`src/rtl/mem_access_unit.sv`:
```
// mem_access_unit: byte/half/word load-store controller for a little-endian 4-byte-wide data memory
// Ports: CLK/Reset (sync, active-high); req/wr/size/sign_ext/addr/wdata request latched in IDLE;
// busy/done/err/rdata status and load result; mem_RW/mem_Addr/mem_DataIn/mem_DataOut memory side.
module mem_access_unit #(
  parameter int MEM_BYTES = 256,
  parameter int ADDR_W = 32
) (
  input  logic              CLK,
  input  logic              Reset,
  input  logic              req,
  input  logic              wr,
  input  logic [1:0]        size,
  input  logic              sign_ext,
  input  logic [ADDR_W-1:0] addr,
  input  logic [31:0]       wdata,
  output logic              busy,
  output logic              done,
  output logic              err,
  output logic [31:0]       rdata,
  output logic              mem_RW,
  output logic [ADDR_W-1:0] mem_Addr,
  output logic [31:0]       mem_DataIn,
  input  logic [31:0]       mem_DataOut
);
  typedef enum logic [2:0] {IDLE, CHK, RD, WR, FIN} state_t;
  localparam logic [ADDR_W:0] LIMIT = (ADDR_W+1)'(MEM_BYTES);
  state_t state;
  logic wr_q, sx_q, err_q;
  logic [1:0] size_q;
  logic [ADDR_W-1:0] addr_q;
  logic [31:0] wdata_q;
  logic [ADDR_W:0] nbytes, end_addr;
  logic bad;
  logic [31:0] ld, mg;
  // end address is one bit wider than addr so a range check near the top cannot wrap
  assign nbytes = {{(ADDR_W-2){1'b0}}, size_q == 2'b00 ? 3'd1 : size_q == 2'b01 ? 3'd2 : 3'd4};
  assign end_addr = {1'b0, addr_q} + nbytes;
  assign bad = (size_q == 2'b11) | (size_q == 2'b01 & addr_q[0]) |
               (size_q == 2'b10 & |addr_q[1:0]) | (end_addr > LIMIT);
  assign ld = size_q == 2'b00 ? {{24{sx_q & mem_DataOut[7]}}, mem_DataOut[7:0]} :
              size_q == 2'b01 ? {{16{sx_q & mem_DataOut[15]}}, mem_DataOut[15:0]} : mem_DataOut;
  assign mg = size_q == 2'b00 ? {mem_DataOut[31:8], wdata_q[7:0]} : {mem_DataOut[31:16], wdata_q[15:0]};
  // combinational so a Reset during WR suppresses the negedge write of that cycle
  assign mem_RW = (state == WR) & ~Reset;
  always_ff @(posedge CLK) begin
    if (Reset) begin
      state <= IDLE;
      busy <= 1'b0;
      done <= 1'b0;
      err <= 1'b0;
      err_q <= 1'b0;
      rdata <= '0;
      mem_Addr <= '0;
      mem_DataIn <= '0;
    end else begin
      done <= 1'b0;
      err <= 1'b0;
      case (state)
        IDLE: if (req) begin
          wr_q <= wr;
          size_q <= size;
          sx_q <= sign_ext;
          addr_q <= addr;
          wdata_q <= wdata;
          busy <= 1'b1;
          state <= CHK;
        end
        CHK: begin
          err_q <= bad;
          if (bad) state <= FIN;
          else begin
            mem_Addr <= addr_q;
            mem_DataIn <= wdata_q;
            state <= (wr_q && size_q == 2'b10) ? WR : RD;
          end
        end
        RD: begin
          if (wr_q) begin
            mem_DataIn <= mg;
            state <= WR;
          end else begin
            rdata <= ld;
            mem_Addr <= '0;
            mem_DataIn <= '0;
            state <= FIN;
          end
        end
        WR: begin
          mem_Addr <= '0;
          mem_DataIn <= '0;
          state <= FIN;
        end
        FIN: begin
          done <= 1'b1;
          err <= err_q;
          busy <= 1'b0;
          state <= IDLE;
        end
        default: state <= IDLE;
      endcase
    end
  end
endmodule

```
`config.mk`:
```
export PLATFORM = asap7
export DESIGN_NAME = mem_access_unit
export DESIGN_NICKNAME = d
export VERILOG_FILES = /design/src/rtl/mem_access_unit.sv
export SDC_FILE = /design/constraint.sdc
export NUM_CORES = 1
export LEC_CHECK = 0
export ABC_CLOCK_PERIOD_IN_PS = 350
export BUFFER_PORTS_ARGS = -buffer_cell BUFx2_ASAP7_75t_R
export CAP_MARGIN = 10
export CORE_MARGIN = 1
export CORE_UTILIZATION = 55
export CORNER = BC
export DETAILED_ROUTE_END_ITERATION = 8
export PLACE_DENSITY = 0.79
export SKIP_CTS_REPAIR_TIMING = 1
export SYNTH_ARGS = -nofsm -noshare
export SYNTH_HDL_FRONTEND = slang
export SYNTH_SLANG_ARGS = --single-unit
export TNS_END_PERCENT = 5
```
`constraint.sdc`:
```
# times in ps, capacitances in fF
create_clock -name CLK -period 350 [get_ports CLK]
set_clock_uncertainty 5 [all_clocks]
set_input_delay 35 -clock CLK [delete_from_list [all_inputs] [get_ports CLK]]
set_output_delay 35 -clock CLK [all_outputs]
set_load 1 [all_outputs]
```
==> impl_metrics.tcl, run 1 <==
set metrics [dict create \
    status "completed" \
    place_ws_ps 2.53 \
    htree_levels 4 \
    grt_max_degree 87 \
    syn_to_final_growth_pct 31.1 \
    post-route-period-util_pct 99.9 \
    setup_viol 0 \
    cts_tree "done" \
    worstPathArrival_ps 392 \
    synth-seq-cells 171 \
    dp_hpwl_mm 1.59 \
    placed_area_sq_um 126 \
    num_antenna_cells 0 \
    drive_gt1_share_pct 42.7 \
    max-vdd-ir-drop_mv 4.44 \
    tightest_slew_ps 207 \
    grt_pass1_wl_mm 3.57 \
    synth_top_area_cell "DFFHQNx1" \
    drc 0 \
    powerDensity_mw_per_mm2 13700 \
    fin_nets 1326 \
    synthTopCellsByCount "DFFHQNx1 (171), INVx1 (160), NOR2x1 (107)" \
    rsz0062_at_grt "false" \
    synth-xor-area-share_pct 0.870 \
    clk_latency_ps 63 \
    dieArea_sq_um 262 \
    synth_nets 961 \
    netlist.area_leader.share_pct 45.1 \
    drtPass1Iterations 4 \
    hp-class "input pin to flip-flop" \
    ant_nets 0 \
    core_area_sq_um 199 \
    drt_iter0_markers 137 \
    crit_fanout 32 \
    fmax_mhz 2860 \
    fin_ws_ps 0.395 \
    p_total_w 0.00199 \
    path_clk_slew_ps 15 \
    crit_type "flip-flop to flip-flop" \
    routedWlPerCell_um 1.84 \
    cp-end-kind "flip-flop" \
    synth-simple-area-share_pct 21.0 \
    p_leak_nw 87.2 \
    overflow 0 \
    ys.flop_type "DFFHQNx1" \
    period_needed_ps 350 \
    first_global_vias 7628 \
    fin_area_sq_um 145 \
    worst_ep_required_time_ps 392 \
    cts_buffers 17 \
    syn_inst 858 \
    io_pins 203 \
    ys_warn_count 1 \
    grt_util_all_layers_pct 10.3 \
    max-cap-violations 0 \
    slew_violations 0 \
    cts_buffer_depth 2 \
    cp-start-kind "flip-flop" \
    portBuffers 202 \
    rows 52 \
    final_hold_viol_count 0 \
    slew_headroom_pct 35.3 \
    ys_top_cells_by_area "DFFHQNx1 (45%), NOR2x1 (8.5%), AO21x1 (7.1%)" \
    cts_root_buf "BUFx4" \
    fin_util_pct 73.0 \
    synth_comb_area_leader "compound AO/OA/AOI/OAI gates" \
    synth_cell_types 33 \
    die_w_um 16.2 \
    syn_area_sq_um 111 \
    synth_fa_ha_area_share_pct 0 \
    synth-compound-area-share_pct 22.5 \
    gp_congestion 0.569 \
    tns_ps 0 \
    yosysMostFrequentCell "DFFHQNx1" \
    vias 8767 \
    async_reset_ff_share_pct 0 \
    cts_sinks 171 \
    ys_seq_area_share_pct 45.1 \
    start_util_pct 55.7 \
    avgViaCountPerCell 6.55 \
    routed_wl_mm 2.47 \
    die_h_um 16.2 \
    syn_avg_cell_area_sq_um 0.129 \
]
==> power breakdown <==
group          total, W  leakage, nW  internal [W]  switching (W)
registers      0.000916         27.6      0.000848      0.0000679
logic          0.000358         54.3      0.000191       0.000167
clock network  0.000713         5.38      0.000412       0.000301
==> logic make-up (layout without fill, tap and decap cells) <==
group                  Yosys count  in the layout
flip-flops                     171            171
AND/OR/NAND/NOR                248            248
buffers and inverters          219            595
XOR/XNOR                         6              6
AO/OA/AOI/OAI                  214            215
==> layout make-up <==
class                      count  area [sq um]
tap                          104          3.03
fill                         959          53.7
clock inverter                 8         0.831
multi-input combinational    469          49.4
sequential                   171          49.9
timing repair buffer         404          30.0
clock buffer                  23          4.90
inverter                     160          7.00
==> critical path, stage by stage, from the launching register on <==
cell and delay, ps:
DFFHQNx1 43, OR4x1 28, OR4x2 37, BUFx3 22, NOR3x1 19, AND4x1 28
OA22x2 18, AND5x1 36, AND3x1 24, NOR2x1 9, BUFx6f 20, AOI211x1 19
==> per-layer routing <==
metal	GRT usage (%)	routed length (um)	vias up
M2	24.0	922	4570
M1	-	-	3538
M5	3.94	111	0
M4	3.68	226	134
M3	19.2	1210	525
M7	0	0	-
M6	0	0	0
==> final timing paths <==
path	from	to	slack, ps	depth (start not counted)
setup / recovery	addr_q[6]$_DFFE_PP_	mem_DataIn[30]$_SDFFE_PP0P_	0.4	11
hold / removal	addr[19]	addr_q[19]$_DFFE_PP_	2	4
setup reg to reg	addr_q[6]$_DFFE_PP_	mem_DataIn[30]$_SDFFE_PP0P_	0.4	11
hold reg to reg	mem_Addr[10]$_SDFFE_PP0P_	mem_Addr[10]$_SDFFE_PP0P_	32	1
==> cell usage in the layout (no fill, tap or decap), drive strengths merged, types with 2 or more instances in the layout <==
cell / instances
XNOR2: 3
AND4: 4
NOR2: 117
OR2: 5
OR4: 15
AND2: 5
AO221: 9
INV: 168
AO32: 2
DFFHQN: 171
OA22: 2
AO21: 90
OR3: 21
NAND2: 45
BUF: 427
AND5: 13
OA211: 36
AOI211: 41
AND3: 19
XOR2: 3
NOR3: 2
OA21: 22
AOI21: 3
OAI21: 8
==> state kept, by name (all words and copies together), names as in the netlist <==
name        cells
err_q           1
err             1
mem_Addr       32
sx_q            1
wr_q            1
done            1
state           3
size_q          2
rdata          32
addr_q         32
wdata_q        32
mem_DataIn     32
busy            1
==> stage by stage <==
stage	cells	hold WS, ps
CTS	1160	-21.9
global placement	1129	32.1
floorplan	858	30.8
global route	1339	0.939
detailed placement	1129	32.0
finish	1339	2.45
(Power assumes the default switching activity.)
==> inputs of run 2 (changes only) <==
Settings changed: ABC_AREA set to 1, CORE_MARGIN 1 to 0.75.
==> run 2 against run 1 <==
  * Final cell count grew 13%
  * Utilization shrank 0.97 points
  * Global-route usage grew 0.47 points
==> impl_metrics.tcl, run 2 <==
set metrics [dict create \
    status "completed" \
    num_antenna_cells 0 \
    io_pins 203 \
    synth_nets 1095 \
    overflow 0 \
    p_leak_nw 98.3 \
    worstPathArrival_ps 380 \
    avgViaCountPerCell 6.61 \
    crit_fanout 42 \
    swShare_pct 41.1 \
    vias 9962 \
    wl_m2_um 970 \
    synth_top_area_cell "DFFHQNx1" \
    most-common-layout-cells "BUFx2 (379), INVx1 (174), DFFHQNx1 (164)" \
    synth-seq-cells 171 \
    async_reset_ff_share_pct 0 \
    setup_viol 0 \
    hold_ws_ps 2.83 \
    cts_buffer_depth 2 \
    crit_chain "NOR2x1 > NAND2x1 > NOR3x2 > NAND2x2 > NAND2x1 > OAI21x1 > NOR2x1 > INVx1 > NOR2x2 > NAND2x2 > NOR3x2 > OAI21x1 > BUFx24 > NAND2x1 > AOI21x1" \
    ys_seq_area_share_pct 38.7 \
    pwr-share-clk_pct 17.3 \
    max-vdd-ir-drop_mv 9.67 \
    place_ws_ps 11.8 \
    drc 0 \
    die_w_um 16.8 \
    first_global_vias 8511 \
    syn_avg_cell_area_sq_um 0.130 \
    fin_util_pct 72.0 \
    max-cap-violations 0 \
    crit_top_cell "NAND2x1" \
    ys_warn_count 1 \
    grt_pass1_wl_mm 3.99 \
    cp_top_family "simple AND/OR/NAND/NOR gates" \
    synth_cell_types 35 \
    path_clk_slew_ps 14 \
    slowest_stage "DFFHQNx2" \
    slowest_delay_ps 52 \
    period_needed_ps 336 \
    highest_layer "M5" \
    portBuffers 202 \
    cts_sinks 171 \
    powerDensity_mw_per_mm2 24200 \
    dieArea_sq_um 282 \
    hp-class "input pin to flip-flop" \
    routed_wl_mm 2.76 \
    syn_inst 992 \
    htree_levels 4 \
    worst-path-buf-inv 2 \
    dp_hpwl_mm 1.93 \
    netlist.area_leader.share_pct 38.7 \
    clk_latency_ps 65 \
    final_hold_viol_count 0 \
    drt_iter0_markers 196 \
    stdcell_count 1507 \
    cts_root_buf "BUFx4" \
    cp-start-kind "flip-flop" \
    fin_nets 1485 \
    start_util_pct 55.7 \
    slew_headroom_pct 46.4 \
    slew_violations 0 \
    drtPass1Iterations 4 \
    drive_gt1_share_pct 42.9 \
    routedWlPerCell_um 1.83 \
    cp-end-kind "flip-flop" \
    tns_ps 0 \
    detailroute.wirelength.m3_mm 1.43 \
    dr_wl_m4_um 243 \
    grt_max_degree 58 \
    crit_type "flip-flop to flip-flop" \
    syn_area_sq_um 129 \
    yosysMostFrequentCell "INVx1" \
    fmax_mhz 2970 \
    rows 56 \
    pwr-share-seq_pct 34.5 \
    ys.flop_type "DFFHQNx1" \
    core_area_sq_um 231 \
    worst_ep_required_time_ps 394 \
    syn_to_final_growth_pct 29.2 \
    p_switching_w 0.00165 \
    ant_nets 0 \
    fin_ws_ps 13.7 \
    die_h_um 16.8 \
    synthTopCellsByCount "INVx1 (176), DFFHQNx1 (171), NOR2x1 (87)" \
    cts_tree "done" \
    tightest_slew_ps 171 \
    intPower_w 0.00237 \
    grt_util_all_layers_pct 10.8 \
    ys_top_cells_by_area "DFFHQNx1 (39%), INVx1 (6.0%), NOR2x1 (5.9%)" \
    layout_commonest_cell "BUFx2" \
    post-route-period-util_pct 96.1 \
    gp_congestion 0.572 \
    comb_power_share_pct 48.2 \
    place_inst 1282 \
    cts_buffers 17 \
    n_fill_cell 1066 \
]
-- run 2: worst paths after layout --
kind | start | to | slack (ps) | depth (start not counted)
worst max-delay path | addr_q[7]$_DFFE_PP_ | mem_DataIn[0]$_SDFFE_PP0P_ | 14 | 15
worst min-delay path | mem_DataOut[27] | mem_DataIn[27]$_SDFFE_PP0P_ | 3 | 4
worst max register to register | addr_q[7]$_DFFE_PP_ | mem_DataIn[0]$_SDFFE_PP0P_ | 14 | 15
worst min register to register | mem_DataIn[29]$_SDFFE_PP0P_ | mem_DataIn[29]$_SDFFE_PP0P_ | 31 | 1
-- run 2: power groups by stage --
stage | sequential, W | clock [W] | combinational [W]
2_1_floorplan | 0.00141 | 0 | 0.00160
3_3_place_gp | 0.00141 | 0 | 0.00182
3_5_place_dp | 0.00141 | 0 | 0.00183
4_1_cts | 0.00138 | 0.000699 | 0.00184
5_1_grt | 0.00140 | 0.000721 | 0.00202
6_report | 0.00139 | 0.000696 | 0.00194
-- run 2: metrics by stage --
step                power [W]  area [sq um]
global placement      0.00322           145
detailed placement    0.00325           145
global route          0.00414           166
finish                0.00402           166
CTS                   0.00392           151
floorplan             0.00301           129
-- run 2: per-layer routing --
metal  track usage, %  vias to the layer above
M2               24.0                     5223
M5               3.78                        0
M3               22.1                      617
M4               2.68                      148
M6                  0                        0
M1                  -                     3974
M7                  0                        -
-- run 2: area by class of cell --
cell class	instances	area (sq um)	share of cell area (%)
multi-input combinational	586	65.7	39.5
tap	112	3.27	1.96
sequential	171	50.0	30.0
inverter	179	7.95	4.78
timing repair buffer	427	32.5	19.6
clock inverter	13	3.08	1.85
clock buffer	19	3.88	2.33
-- run 2: logic make-up after synthesis --
logic type	count (synthesis)	share of synthesized area, %
flops	171	38.7
xor+xnor	5	0.634
compound gates	266	22.0
buf+inv	235	10.6
simple gates	315	28.1
-- run 2: worst reg2reg max path: stages, from the launching register on --
cell      delay (ps)
DFFHQNx2          52
NOR2x1            13
NAND2x1           21
NOR3x2            30
NAND2x2           21
NAND2x1           13
OAI21x1            9
NOR2x1            14
INVx1             13
NOR2x2            10
NAND2x2           12
NOR3x2            11
OAI21x1           20
BUFx24            27
NAND2x1           40
AOI21x1           11
==> inputs of run 3 (changes only) <==
Settings changed: ABC_CLOCK_PERIOD_IN_PS 350 to 330, PLACE_DENSITY 0.79 to 0.92.
Clock period 350 ps to 330 ps, I/O delays scaled along.
==> run 3 against run 2 <==
  * Final area grew 1.5%
  * Critical path depth increased by 1
  * Clock-buffer cell count is 1 higher
  * Power grew 9.8%
  * Via count rose by 4.0%
  * Sequential share of layout area down 0.45 points
  * Utilization increased by 1.1 points
  * Hold slack got worse by 0.65 ps
  * Final cell count rose by 1.6%
  * First-iteration DRC count is 2.0% higher
  * Worst setup slack got worse by 8.5 ps
  * Combinational power increased by 13%
  * Critical path type unchanged
  * Largest power group unchanged
  * Highest routed layer unchanged
==> impl_metrics.tcl, run 3 (synthesis results as in run 2) <==
set metrics [dict create \
    setup_viol 0 \
    p_total_w 0.00441 \
    fin_util_pct 73.1 \
    num_antenna_cells 0 \
    grt_max_degree 57 \
    placed_area_sq_um 146 \
    powerDensity_mw_per_mm2 26100 \
    cts_root_buf "BUFx4" \
    core_area_sq_um 231 \
    final_hold_viol_count 0 \
    crit_type "flip-flop to flip-flop" \
    htree_levels 4 \
    first_global_vias 8625 \
    crit_top_cell "AOI21x1" \
    grt_util_all_layers_pct 11.2 \
    max-cap-violations 0 \
    die_w_um 16.8 \
    fin_area_sq_um 169 \
    slowest_delay_ps 50 \
    overflow 0 \
    tightest_slew_ps 157 \
    drc 0 \
    die_h_um 16.8 \
    cp_top_family "simple AND/OR/NAND/NOR gates" \
    avgViaCountPerCell 6.77 \
    dp_hpwl_mm 1.99 \
    max-vdd-ir-drop_mv 8.23 \
    cts_sinks 171 \
    routedWlPerCell_um 1.98 \
    tns_ps 0 \
    worst_ep_required_time_ps 376 \
    post-route-period-util_pct 98.4 \
    layout_commonest_cell "BUFx2" \
    gp_congestion 0.559 \
    crit_fanout 26 \
    syn_to_final_growth_pct 31.1 \
    clk_latency_ps 64 \
    hp-class "input pin to flip-flop" \
    path_clk_slew_ps 14 \
    rows 56 \
    p_leak_nw 101 \
    fmax_mhz 3080 \
    vias 10400 \
    status "completed" \
    hold_ws_ps 2.18 \
    routed_wl_mm 3.03 \
    worstPathArrival_ps 371 \
    io_pins 203 \
    cp-start-kind "flip-flop" \
    rsz0062_at_grt "true" \
    worst-path-buf-inv 5 \
    slew_violations 0 \
    dieArea_sq_um 282 \
    drtPass1Iterations 4 \
    slowest_stage "DFFHQNx2" \
    most-common-layout-cells "BUFx2 (386), INVx1 (173), DFFHQNx1 (166)" \
    period_needed_ps 325 \
    fin_nets 1509 \
    cts_buffer_depth 2 \
    cts_tree "done" \
    drt_iter0_markers 200 \
    grt_pass1_wl_mm 4.13 \
    cts_buffers 17 \
    cp-end-kind "flip-flop" \
    portBuffers 202 \
    start_util_pct 55.7 \
    crit_chain "INVx5 > AOI21x1 > BUFx6f > NOR3x2 > BUFx3 > AOI21x1 > NOR2x1 > INVx1 > NAND3x1 > NOR2x1 > NAND2x2 > NOR3x2 > OAI21x1 > BUFx10 > OAI21x1 > AOI21x1" \
    slew_headroom_pct 50.9 \
    ant_nets 0 \
    drive_gt1_share_pct 43.9 \
]
run 3: changes by cell type in the layout (fill, tap and decap cells not counted), sizes merged:
cell	change
BUF	+25
CKINVDC	-2
INV	+1
run 3: worst reg2reg max path, stage by stage (launching register included):
cell	delay, ps
DFFHQNx2	50
INVx5	8
AOI21x1	8
BUFx6f	17
NOR3x2	25
BUFx3	20
AOI21x1	8
NOR2x1	13
INVx1	10
NAND3x1	14
NOR2x1	16
NAND2x2	13
NOR3x2	13
OAI21x1	26
BUFx10	29
OAI21x1	27
AOI21x1	12
run 3: final timing paths:
path	startpoint	end	slack [ps]	cells past startpoint
setup / recovery	size_q[1]$_DFFE_PP_	mem_DataIn[27]$_SDFFE_PP0P_	5	16
hold / removal	addr[1]	addr_q[1]$_DFFE_PP_	2	4
setup reg to reg	size_q[1]$_DFFE_PP_	mem_DataIn[27]$_SDFFE_PP0P_	5	16
hold reg to reg	mem_DataIn[27]$_SDFFE_PP0P_	mem_DataIn[27]$_SDFFE_PP0P_	31	1
run 3: power by group:
group	internal (W)	switching, W
Combinational	0.000925	0.00126
Sequential	0.00129	0.000174
Clock	0.000408	0.000355
run 3: metrics by stage:
step                setup WS (ps)  std cells
floorplan                    8.40        992
detailed placement           2.57       1293
global placement             9.52       1293
global route                -7.88       1531
CTS                         -2.29       1325
finish                       5.22       1531
run 3: per-layer routing:
metal / part of all wire (%) / track usage (%) / wire length, um / up-vias
M1: - / - / - / 4020
M2: 32 / 24.5 / 970 / 5376
M3: 53 / 23.4 / 1600 / 805
M4: 11 / 3.20 / 321 / 159
M5: 4.5 / 3.74 / 136 / 0
M6: 0 / 0 / 0 / 0
M7: 0 / 0 / 0 / -
run 3: area by class of cell:
cell class	count	area, sq um
Multi-Input combinational cell	586	65.8
Fill cell	877	62.2
Sequential cell	171	49.9
Timing Repair Buffer	451	35.1
Inverter	179	7.96
Clock buffer	20	4.36
Tap cell	112	3.27
Clock inverter	12	2.42
